**src/rtl/multi_debounce_pkg.sv**
```systemverilog
// ---------------------------------------------------------------------------
// multi_debounce_pkg
// Shared definitions for the multi-channel button conditioner:
//   - us_to_cycles / ms_to_cycles : time-to-clock-cycle conversions
//   - cnt_width                   : counter width able to hold 0..n
//   - hold_state_t                : per-channel hold FSM encoding
// ---------------------------------------------------------------------------
package multi_debounce_pkg;

   typedef enum logic [1:0] {
      IDLE = 2'd0,
      HELD = 2'd1,
      LONG = 2'd2
   } hold_state_t;

   // Divide by 1000 first so large clock rates do not overflow 32 bits.
   function automatic int unsigned us_to_cycles(input int unsigned freq_hz,
                                                input int unsigned us);
      return freq_hz / 1000 * us / 1000;
   endfunction

   function automatic int unsigned ms_to_cycles(input int unsigned freq_hz,
                                                input int unsigned ms);
      return freq_hz / 1000 * ms;
   endfunction

   // Width of a counter holding 0..n; never below 1 bit so that disabled
   // features (n = 0) still produce a legal vector.
   function automatic int unsigned cnt_width(input int unsigned n);
      return (n < 1) ? 1 : $clog2(n + 1);
   endfunction

endpackage

```
**src/rtl/multi_debounce_channel.sv**
```systemverilog
// ---------------------------------------------------------------------------
// debounce_channel
// One button channel: 2-FF synchroniser, polarity normalisation, debounce
// counter and the IDLE/HELD/LONG hold FSM.
// Ports:
//   clk, rst_n    : clock, asynchronous active-low reset
//   btn_in        : raw asynchronous pin
//   btn_state     : debounced logical level (1 = pressed)
//   press_evt     : 1-cycle pulse on debounced 0->1
//   release_evt   : 1-cycle pulse on debounced 1->0
//   long_evt      : 1-cycle pulse after LONG_CYCLES of continuous press
//   repeat_evt    : 1-cycle pulse every REPEAT_CYCLES after long_evt
// ---------------------------------------------------------------------------
module debounce_channel
   import multi_debounce_pkg::*;
#(
   parameter int unsigned DEB_CYCLES    = 10,
   parameter int unsigned LONG_CYCLES   = 1000,
   parameter int unsigned REPEAT_CYCLES = 0,
   parameter logic        ACT_LOW       = 1'b0
) (
   input  logic clk,
   input  logic rst_n,
   input  logic btn_in,
   output logic btn_state,
   output logic press_evt,
   output logic release_evt,
   output logic long_evt,
   output logic repeat_evt
);

   localparam int unsigned DEB_W  = cnt_width(DEB_CYCLES);
   localparam int unsigned LONG_W = cnt_width(LONG_CYCLES);
   localparam int unsigned REP_W  = cnt_width(REPEAT_CYCLES);

   localparam logic [DEB_W-1:0]  DEB_LAST  = DEB_W'(DEB_CYCLES - 1);
   localparam logic [DEB_W-1:0]  DEB_ONE   = DEB_W'(1);
   localparam logic [LONG_W-1:0] LONG_LAST = LONG_W'(LONG_CYCLES - 1);
   localparam logic [LONG_W-1:0] LONG_ONE  = LONG_W'(1);
   localparam logic [REP_W-1:0]  REP_LAST  =
      REP_W'((REPEAT_CYCLES == 0) ? 0 : REPEAT_CYCLES - 1);
   localparam logic [REP_W-1:0]  REP_ONE   = REP_W'(1);

   logic              sync1_reg, sync2_reg;
   logic              logical;
   logic [DEB_W-1:0]  deb_cnt_reg, deb_cnt_next;
   logic              state_reg, state_next;
   logic              press_now, release_now;
   hold_state_t       hold_reg, hold_next;
   logic [LONG_W-1:0] hold_cnt_reg, hold_cnt_next;
   logic [REP_W-1:0]  rep_cnt_reg, rep_cnt_next;
   logic              long_now, repeat_now;
   logic              press_reg, release_reg, long_reg, repeat_reg;

   assign logical = sync2_reg ^ ACT_LOW;

   // Debounce: a change is accepted only after DEB_CYCLES consecutive
   // samples disagree with the current level; one agreeing sample restarts.
   always_comb begin
      deb_cnt_next = deb_cnt_reg;
      state_next   = state_reg;
      press_now    = 1'b0;
      release_now  = 1'b0;
      if (logical != state_reg) begin
         if (deb_cnt_reg == DEB_LAST) begin
            state_next   = logical;
            deb_cnt_next = '0;
            press_now    = logical;
            release_now  = ~logical;
         end else begin
            deb_cnt_next = deb_cnt_reg + DEB_ONE;
         end
      end else begin
         deb_cnt_next = '0;
      end
   end

   // Hold FSM reacts to the debounce decision of the same edge, so long_evt
   // lands exactly LONG_CYCLES edges after press_evt, and a release decided
   // on a threshold edge suppresses the long/repeat pulse.
   always_comb begin
      hold_next     = hold_reg;
      hold_cnt_next = hold_cnt_reg;
      rep_cnt_next  = rep_cnt_reg;
      long_now      = 1'b0;
      repeat_now    = 1'b0;
      if (release_now) begin
         hold_next     = IDLE;
         hold_cnt_next = '0;
         rep_cnt_next  = '0;
      end else begin
         case (hold_reg)
            IDLE: begin
               if (press_now) begin
                  hold_next     = HELD;
                  hold_cnt_next = '0;
               end
            end
            HELD: begin
               if (hold_cnt_reg == LONG_LAST) begin
                  long_now      = 1'b1;
                  hold_next     = LONG;
                  hold_cnt_next = '0;
                  rep_cnt_next  = '0;
               end else begin
                  hold_cnt_next = hold_cnt_reg + LONG_ONE;
               end
            end
            LONG: begin
               if (REPEAT_CYCLES != 0) begin
                  if (rep_cnt_reg == REP_LAST) begin
                     repeat_now   = 1'b1;
                     rep_cnt_next = '0;
                  end else begin
                     rep_cnt_next = rep_cnt_reg + REP_ONE;
                  end
               end
            end
            default: begin
               hold_next     = IDLE;
               hold_cnt_next = '0;
               rep_cnt_next  = '0;
            end
         endcase
      end
   end

   // Synchroniser resets to the inactive pin level so reset release on an
   // idle pin never looks like an edge.
   always_ff @(posedge clk or negedge rst_n) begin
      if (!rst_n) begin
         sync1_reg   <= ACT_LOW;
         sync2_reg   <= ACT_LOW;
         deb_cnt_reg <= '0;
         state_reg   <= 1'b0;
         press_reg   <= 1'b0;
         release_reg <= 1'b0;
      end else begin
         sync1_reg   <= btn_in;
         sync2_reg   <= sync1_reg;
         deb_cnt_reg <= deb_cnt_next;
         state_reg   <= state_next;
         press_reg   <= press_now;
         release_reg <= release_now;
      end
   end

   always_ff @(posedge clk or negedge rst_n) begin
      if (!rst_n) begin
         hold_reg     <= IDLE;
         hold_cnt_reg <= '0;
         rep_cnt_reg  <= '0;
         long_reg     <= 1'b0;
         repeat_reg   <= 1'b0;
      end else begin
         hold_reg     <= hold_next;
         hold_cnt_reg <= hold_cnt_next;
         rep_cnt_reg  <= rep_cnt_next;
         long_reg     <= long_now;
         repeat_reg   <= repeat_now;
      end
   end

   assign btn_state   = state_reg;
   assign press_evt   = press_reg;
   assign release_evt = release_reg;
   assign long_evt    = long_reg;
   assign repeat_evt  = repeat_reg;

endmodule

```
**src/rtl/multi_debounce.sv**
```systemverilog
// ---------------------------------------------------------------------------
// multi_debounce
// N_CH-channel push-button conditioner: one debounce_channel per pin plus a
// combinational OR of every event bit.
// Ports:
//   clk, rst_n  : clock, asynchronous active-low reset
//   btn_in      : raw pins [N_CH]
//   btn_state   : debounced levels, 1 = pressed [N_CH]
//   press_evt, release_evt, long_evt, repeat_evt : per-channel 1-cycle pulses
//   any_evt     : OR of all event bits of all channels (combinational)
// ---------------------------------------------------------------------------
module multi_debounce
   import multi_debounce_pkg::*;
#(
   parameter int unsigned          CLK_FREQ_HZ = 10_000_000,
   parameter int unsigned          N_CH        = 4,
   parameter logic [N_CH-1:0]      ACTIVE_LOW  = '0,
   parameter int unsigned          DEBOUNCE_US = 500,
   parameter int unsigned          LONG_MS     = 1000,
   parameter int unsigned          REPEAT_MS   = 0
) (
   input  logic            clk,
   input  logic            rst_n,
   input  logic [N_CH-1:0] btn_in,
   output logic [N_CH-1:0] btn_state,
   output logic [N_CH-1:0] press_evt,
   output logic [N_CH-1:0] release_evt,
   output logic [N_CH-1:0] long_evt,
   output logic [N_CH-1:0] repeat_evt,
   output logic            any_evt
);

   localparam int unsigned DEB_CYCLES    = us_to_cycles(CLK_FREQ_HZ, DEBOUNCE_US);
   localparam int unsigned LONG_CYCLES   = ms_to_cycles(CLK_FREQ_HZ, LONG_MS);
   localparam int unsigned REPEAT_CYCLES = ms_to_cycles(CLK_FREQ_HZ, REPEAT_MS);

   generate
      if (N_CH < 1 || N_CH > 32) begin : g_bad_nch
         $error("multi_debounce: N_CH must be within 1..32");
      end
      if (DEB_CYCLES < 2) begin : g_bad_deb
         $error("multi_debounce: debounce time shorter than 2 clock cycles");
      end
      if (LONG_CYCLES < 2) begin : g_bad_long
         $error("multi_debounce: long-press time shorter than 2 clock cycles");
      end
      if (REPEAT_MS != 0 && REPEAT_CYCLES < 2) begin : g_bad_rep
         $error("multi_debounce: repeat period shorter than 2 clock cycles");
      end
   endgenerate

   genvar gi;
   generate
      for (gi = 0; gi < N_CH; gi++) begin : g_ch
         debounce_channel #(
            .DEB_CYCLES    (DEB_CYCLES),
            .LONG_CYCLES   (LONG_CYCLES),
            .REPEAT_CYCLES (REPEAT_CYCLES),
            .ACT_LOW       (ACTIVE_LOW[gi])
         ) u_ch (
            .clk         (clk),
            .rst_n       (rst_n),
            .btn_in      (btn_in[gi]),
            .btn_state   (btn_state[gi]),
            .press_evt   (press_evt[gi]),
            .release_evt (release_evt[gi]),
            .long_evt    (long_evt[gi]),
            .repeat_evt  (repeat_evt[gi])
         );
      end
   endgenerate

   assign any_evt = |(press_evt | release_evt | long_evt | repeat_evt);

endmodule

```
**config.mk**
```make
export PLATFORM = ihp-sg13g2
export DESIGN_NAME = multi_debounce
export DESIGN_NICKNAME = d
export VERILOG_FILES = /design/src/rtl/multi_debounce_pkg.sv /design/src/rtl/multi_debounce_channel.sv /design/src/rtl/multi_debounce.sv
export SDC_FILE = /design/constraint.sdc
export NUM_CORES = 1
export LEC_CHECK = 0
export ABC_AREA = 1
export BUFFER_PORTS_ARGS = -buffer_cell sg13g2_buf_2
export CAP_MARGIN = 20
export CORE_AREA = 18 18 216 219
export CTS_BUF_LIST = sg13g2_buf_2 sg13g2_buf_4 sg13g2_buf_8
export DETAILED_ROUTE_END_ITERATION = 7
export DIE_AREA = 0 0 234 237
export PLACE_DENSITY = 0.58
export SYNTH_ARGS = -nofsm -noshare
export SYNTH_HDL_FRONTEND = slang
export SYNTH_SLANG_ARGS = --single-unit
export TNS_END_PERCENT = 10
```
**constraint.sdc**
```tcl
create_clock -name clk -period 2.75 [get_ports clk]
set_clock_uncertainty 0.05 [all_clocks]
set_input_delay 0.1375 -clock clk [delete_from_list [all_inputs] [get_ports clk]]
set_output_delay 0.1375 -clock clk [all_outputs]
set_load 0.01 [all_outputs]
```
# Word-level counts from Yosys, hierarchy flattened
# Cells that the tools add are included.
[totals]
reg_bits = 180
latch_bits = 0
ram_bits = 0
rom_bits = 0
in_bits = 6
output_inout_bits = 21
word_cells = 167
mem_count = 0
[classes]
addsub = 8
n_mul = 0
div_mod_pow = 0
n_lt_le_gt_ge = 0
n_eq_ne = 32
shift = 0
n_mux = 68
bitwise = 6
reduce_logical = 17
[ops]
columns = ["operator", "count"]
rows = [
  ["$mux 24", 12],
  ["$pmux 24 s3", 4],
  ["$mux 13", 8],
  ["$add 24x1->24 const B", 4],
  ["$eq 24x24->1 const B", 4],
  ["$add 13x1->13 const B", 4],
  ["$eq 13x13->1 const B", 4],
  ["$mux 1", 28],
  ["$mux 2", 12],
  ["$ne 3x1->1 const B", 8],
  ["$pmux 2 s3", 4],
  ["$reduce_and 2->1", 8],
  ["$reduce_and 3->1", 4],
  ["$eq 2x1->1 const B", 4],
  ["$eq 2x2->1 const B", 4],
  ["$logic_not 2->1", 4],
  ["$ne 2x1->1 const B", 4],
  ["$or 4x4->4", 2],
  ["$ne 1x1->1", 4],
  ["$not 1->1", 4],
  ["$reduce_or 4->1", 1],
]

# Longest topological paths before layout
[logic_depth]
word_depth = 6
ltp_mapped = 18
mapped_depth_nobuf = 17

# Cells and area by module
# A second synthesis with hierarchy kept.
[unflattened]
cells_unflattened = 1079
area_unflattened_um2 = 15923.2
[modules_own_cells]
columns = ["module", "n_inst", "cells_per_inst", "area_each_um2", "seq_area_each_um2"]
rows = [
  ["debounce_channel", 4, 266, 3944.5, 2204.5],
  ["multi_debounce", 1, 15, 145.2, 0.0],
]

# Worst setup path before layout
# OpenSTA, ideal clock, no wires.
[synth_timing]
kind = "flip-flop to flip-flop"
start = "register g_ch[1].u_ch.hold_cnt_reg[2]"
end = "register g_ch[1].u_ch.hold_cnt_reg[23]"
setup_time_ns = 0.120
arrival_time_ns = 1.381
required_ns = 2.580
setup_slack_ns = 1.199
path_stages_with_launch = 13
n_path_buf = 0
period_less_slack_ns = 1.551
path_cell_list = "dfrbpq_1 -> nand3_1 -> nor2_2 -> nand3_1 -> nor2_2 -> nand3b_1 -> nand3b_1 -> nor2_2 -> nand2_2 -> nor2_2 -> nand3_1 -> nor2b_1 -> nor2_2"
[synth_between]
elab_chain_len = 4
word_cells_on_any_way = 5
classes_between = "add/sub (1); eq/ne (1); mux (3)"
[synth_lines]
columns = ["item", "line_no", "source"]
rows = [
  ["from (decl)", "multi_debounce_channel.sv:50", "logic [LONG_W-1:0] hold_cnt_reg, hold_cnt_next;"],
  ["from (signal assigned)", "multi_debounce_channel.sv:157", "hold_cnt_reg <= hold_cnt_next;"],
  ["$add 24x1->24 or $eq 24x24->1 (tied branches)", "multi_debounce_channel.sv:106, multi_debounce_channel.sv:100", ""],
  ["$mux 24 *", "multi_debounce_channel.sv:100", "if (hold_cnt_reg == LONG_LAST) begin"],
  ["$pmux 24 s3 *", "multi_debounce_channel.sv:92", "case (hold_reg)"],
  ["$mux 24 *", "multi_debounce_channel.sv:87", "if (release_now) begin"],
]
# Mark *: on every way between the ends. The rest lies on a longest branch, timed or not.
# A chain may end at the register's enable or synchronous reset.

# Worst setup path in the final report
[layout_timing]
start = "register g_ch[0].u_ch.deb_cnt_reg[0]"
end = "register g_ch[0].u_ch.hold_cnt_reg[15]"
[layout_between]
elab_chain_len = 5
word_cells_on_any_way = 9
classes_between = "eq/ne (3); mux (5); reduce/logical (1)"
[layout_lines]
columns = ["item", "line_no", "source"]
rows = [
  ["from (decl)", "multi_debounce_channel.sv:46", "logic [DEB_W-1:0] deb_cnt_reg, deb_cnt_next;"],
  ["from (signal assigned)", "multi_debounce_channel.sv:141", "deb_cnt_reg <= deb_cnt_next;"],
  ["$eq 13x13->1 *", "multi_debounce_channel.sv:65", "if (deb_cnt_reg == DEB_LAST) begin"],
  ["$mux 1 *", "multi_debounce_channel.sv:65", ""],
  ["$mux 1 *", "multi_debounce_channel.sv:64", "if (logical != state_reg) begin"],
  ["named net g_ch[0].u_ch.release_now", "multi_debounce_channel.sv:48", "logic press_now, release_now;"],
  ["$ne 3x1->1 (no line) or $ne 2x1->1 (tied branches)", "-", ""],
  ["$reduce_and 2->1 (no line)", "-", ""],
  ["to (signal assigned)", "multi_debounce_channel.sv:157", ""],
  ["to (decl)", "multi_debounce_channel.sv:50", ""],
]
# The timed path passes the listed nets; every way through them passes the cells marked *.

==> impl_metrics.py <==
metrics = {
    "status": {
        "outcome": "finished, violations left",
        "violations": "fanout limit",
    },
    "detailed_routing": {
        "drc_errors": 0,
        "first_pass_iters": 5,
        "routedWlPerCell_um": 21.0,
        "ant_nets": 0,
        "viasPerCell": 5.83,
        "vias": 6445,
        "drt_iter0_markers": 244,
        "wl_um": 23200,
    },
    "timing": {
        "drv_fanout": 1,
        "final-setup-viol-count": 0,
        "fmax_mhz": 526,
        "finalCriticalPeriod_ns": 1.90,
        "finalHoldViolations": 0,
        "tns_ns": 0,
        "finalCritPeriodShare_pct": 69.2,
        "rsz0062_at_grt": "false",
        "relSlewSlack_pct": 81.3,
        "finalMaxSlewViolations": 0,
        "worstMarginPinSlew_ns": 0.468,
    },
    "cells_and_area": {
        "antenna_cells": 0,
        "post-route-util_pct": 43.9,
        "final_area_mm2": 0.0171,
        "syn_to_final_growth_pct": 10.3,
        "drive_above_1_share_pct": 9.50,
        "fin_nets": 1101,
        "largest_reg_flops": 96,
    },
    "critical_path": {
        "arrival_ns": 2.03,
        "slowest_delay_ns": 0.26,
        "crit_top_cell": "nand2_1",
        "worstPathCellList": "nand2_1, inv_1, nand2_1, nor2_1, nand4_1, nor2b_1, nor2_1, nand2_1, inv_2, buf_1, nor2_2, inv_1, o21ai_1, a21oi_1",
        "crit_fanout": 7,
        "cp-end-kind": "register",
        "worstSetupPathType": "reg -> reg",
        "crit_slowest_cell": "nand4_1",
        "crit_buf_inv": 4,
        "critPathLaunchType": "register",
        "cpLargestDelayFamily": "simple AND/OR/NAND/NOR gates",
        "required_ns": 2.88,
    },
    "die": {
        "rows": 52,
        "start_util_pct": 39.8,
        "dieArea_mm2": 0.0555,
        "core_area_mm2": 0.0389,
        "tap_cells": 0,
        "die_x_um": 234,
        "dieHeight_um": 237,
        "io_pins": 27,
    },
    "grt": {
        "grt_max_degree": 17,
        "grt_pass1_wl_um": 38800,
        "grt_pass1_vias": 6693,
        "antenna_found_initial": 0,
        "grt_overflow": 0,
        "grt_use_total_pct": 5.79,
    },
    "clock_tree": {
        "cts_tree": "built",
        "h-tree-depth": 5,
        "cts-buffers-inserted": 49,
        "clock_path_buffers": 3,
        "clkTransAtPathRegs_ns": 0.03,
        "clock_latency_ns": 0.31,
        "cts.repair.resized": 0,
        "cts.sinks": 180,
        "cts_root_buf": "buf_8",
        "cts_setup_buffers": 0,
    },
    "place": {
        "io_buffer_count": 22,
        "place_congestion": 0.445,
        "place_area_mm2": 0.0158,
        "hpwl_um": 17300,
    },
    "synth": {
        "synth.top_cell.area_share_pct": 57.0,
        "synth_area_leaders": "dfrbpq_1, nor2_1, nor3_1",
        "syn_inst": 1001,
        "synth_cell_type_count": 31,
        "synth_top_area_cell": "dfrbpq_1",
        "avgSynthCellArea_um2": 15.4,
        "ys_warn_count": 1,
        "yosysSeqAreaShare_pct": 57.0,
        "synthesis.area_mm2": 0.0155,
        "synth-seq-cells": 180,
    },
    "min_path": {
        "hold_path.class": "in -> async",
    },
    "run": {
        "maxCapViolCount": 0,
    },
    "power_and_ir_drop": {
        "ir_drop_v": 0.00935,
        "total_leakage_power_nw": 1440,
        "power_density_mw_per_mm2": 334,
    },
}
final timing paths:
kind / start / to / slack (ns) / cells after the start
worst max-delay path: g_ch[0].u_ch.deb_cnt_reg[0] / g_ch[0].u_ch.hold_cnt_reg[15] / 0.85 / 14
worst min-delay path: rst_n / g_ch[1].u_ch.hold_cnt_reg[18] / 0.05 / 1
worst max register to register: g_ch[0].u_ch.deb_cnt_reg[0] / g_ch[0].u_ch.hold_cnt_reg[15] / 0.85 / 14
worst min register to register: g_ch[0].u_ch.sync1_reg / g_ch[0].u_ch.logical / 0.14 / 0
max in group asynchronous: rst_n / g_ch[2].u_ch.deb_cnt_reg[5] / 1.77 / 4
min in group clk: g_ch[0].u_ch.sync1_reg / g_ch[0].u_ch.logical / 0.14 / 0
cells by family after synthesis:
logic type             after synthesis  share of synthesized area, %
XOR/XNOR                             6                         0.563
other                                1                        0.0469
buffers and inverters              183                          6.95
AO/OA/AOI/OAI                       97                          5.98
flip-flops                         180                          57.0
AND/OR/NAND/NOR                    534                          29.4
area by class of cell:
type	count	area, um2
Fill cell	2348	21800
Tie cell	4	29.0
Clock inverter	12	65.3
Timing Repair Buffer	70	586
Sequential cell	180	8820
Multi-Input combinational cell	637	5560
Inverter	153	844
Clock buffer	49	1160
report_power, final:
group          switching [mW]  internal, mW
clock                   0.754          1.32
combinational          0.0505        0.0189
sequential            0.00594          3.56
total                   0.810          4.89
stage by stage:
stage,hold slack [ns],total power [mW],setup slack (ns),std cells
3_3_place_gp,0.136,3.66,0.862,1040
2_1_floorplan,0.120,3.61,1.20,1004
4_1_cts,0.0642,5.75,0.835,1105
5_1_grt,0.0683,5.89,0.583,1105
3_5_place_dp,0.136,3.66,0.857,1040
6_report,0.0536,5.71,0.847,1105
per-layer routing:
layer / GRT usage (%) / wire (um)
Metal2: 14.2 / 12700
Metal5: 0 / 6
Metal4: 0 / 105
Metal3: 9.47 / 10400
placed cells by master (no fill, tap or decap), types with 7 or more instances in the layout:
master | synthesis | final
nand4_1 | 18 | 18
nor2_1 | 166 | 166
buf_8 | 0 | 49
nor3_1 | 96 | 96
nand3_1 | 38 | 38
buf_1 | 26 | 43
nor2_2 | 14 | 14
o21ai_1 | 49 | 49
a21oi_1 | 36 | 36
inv_1 | 149 | 161
and3_1 | 8 | 8
nor4_1 | 20 | 20
nand3b_1 | 7 | 7
a21o_1 | 7 | 7
dfrbpq_1 | 180 | 180
nand2b_1 | 11 | 11
nand2_2 | 7 | 7
buf_2 | 3 | 23
and2_1 | 9 | 9
nand2_1 | 107 | 107
nor2b_1 | 25 | 25
timing repair:
item / CTS / global route
setup endpoints to repair: 0 / 0
hold buffers: 4 / 0
hold endpoints to repair: 4 / 0
cell usage after synthesis, drive strengths merged:
cell / n
nand2b: 12
tielo: 1
buf: 30
nor2: 180
a21oi: 36
a21o: 7
and3: 8
o21ai: 49
xnor2: 5
nand3b: 7
nand3: 38
nand2: 114
nor2b: 29
nor3: 99
nor4: 20
and2: 9
a221oi: 3
xor2: 1
nand4: 18
a22oi: 2
dfrbpq: 180
inv: 153
No activity file was read; power rests on OpenSTA's default activity.
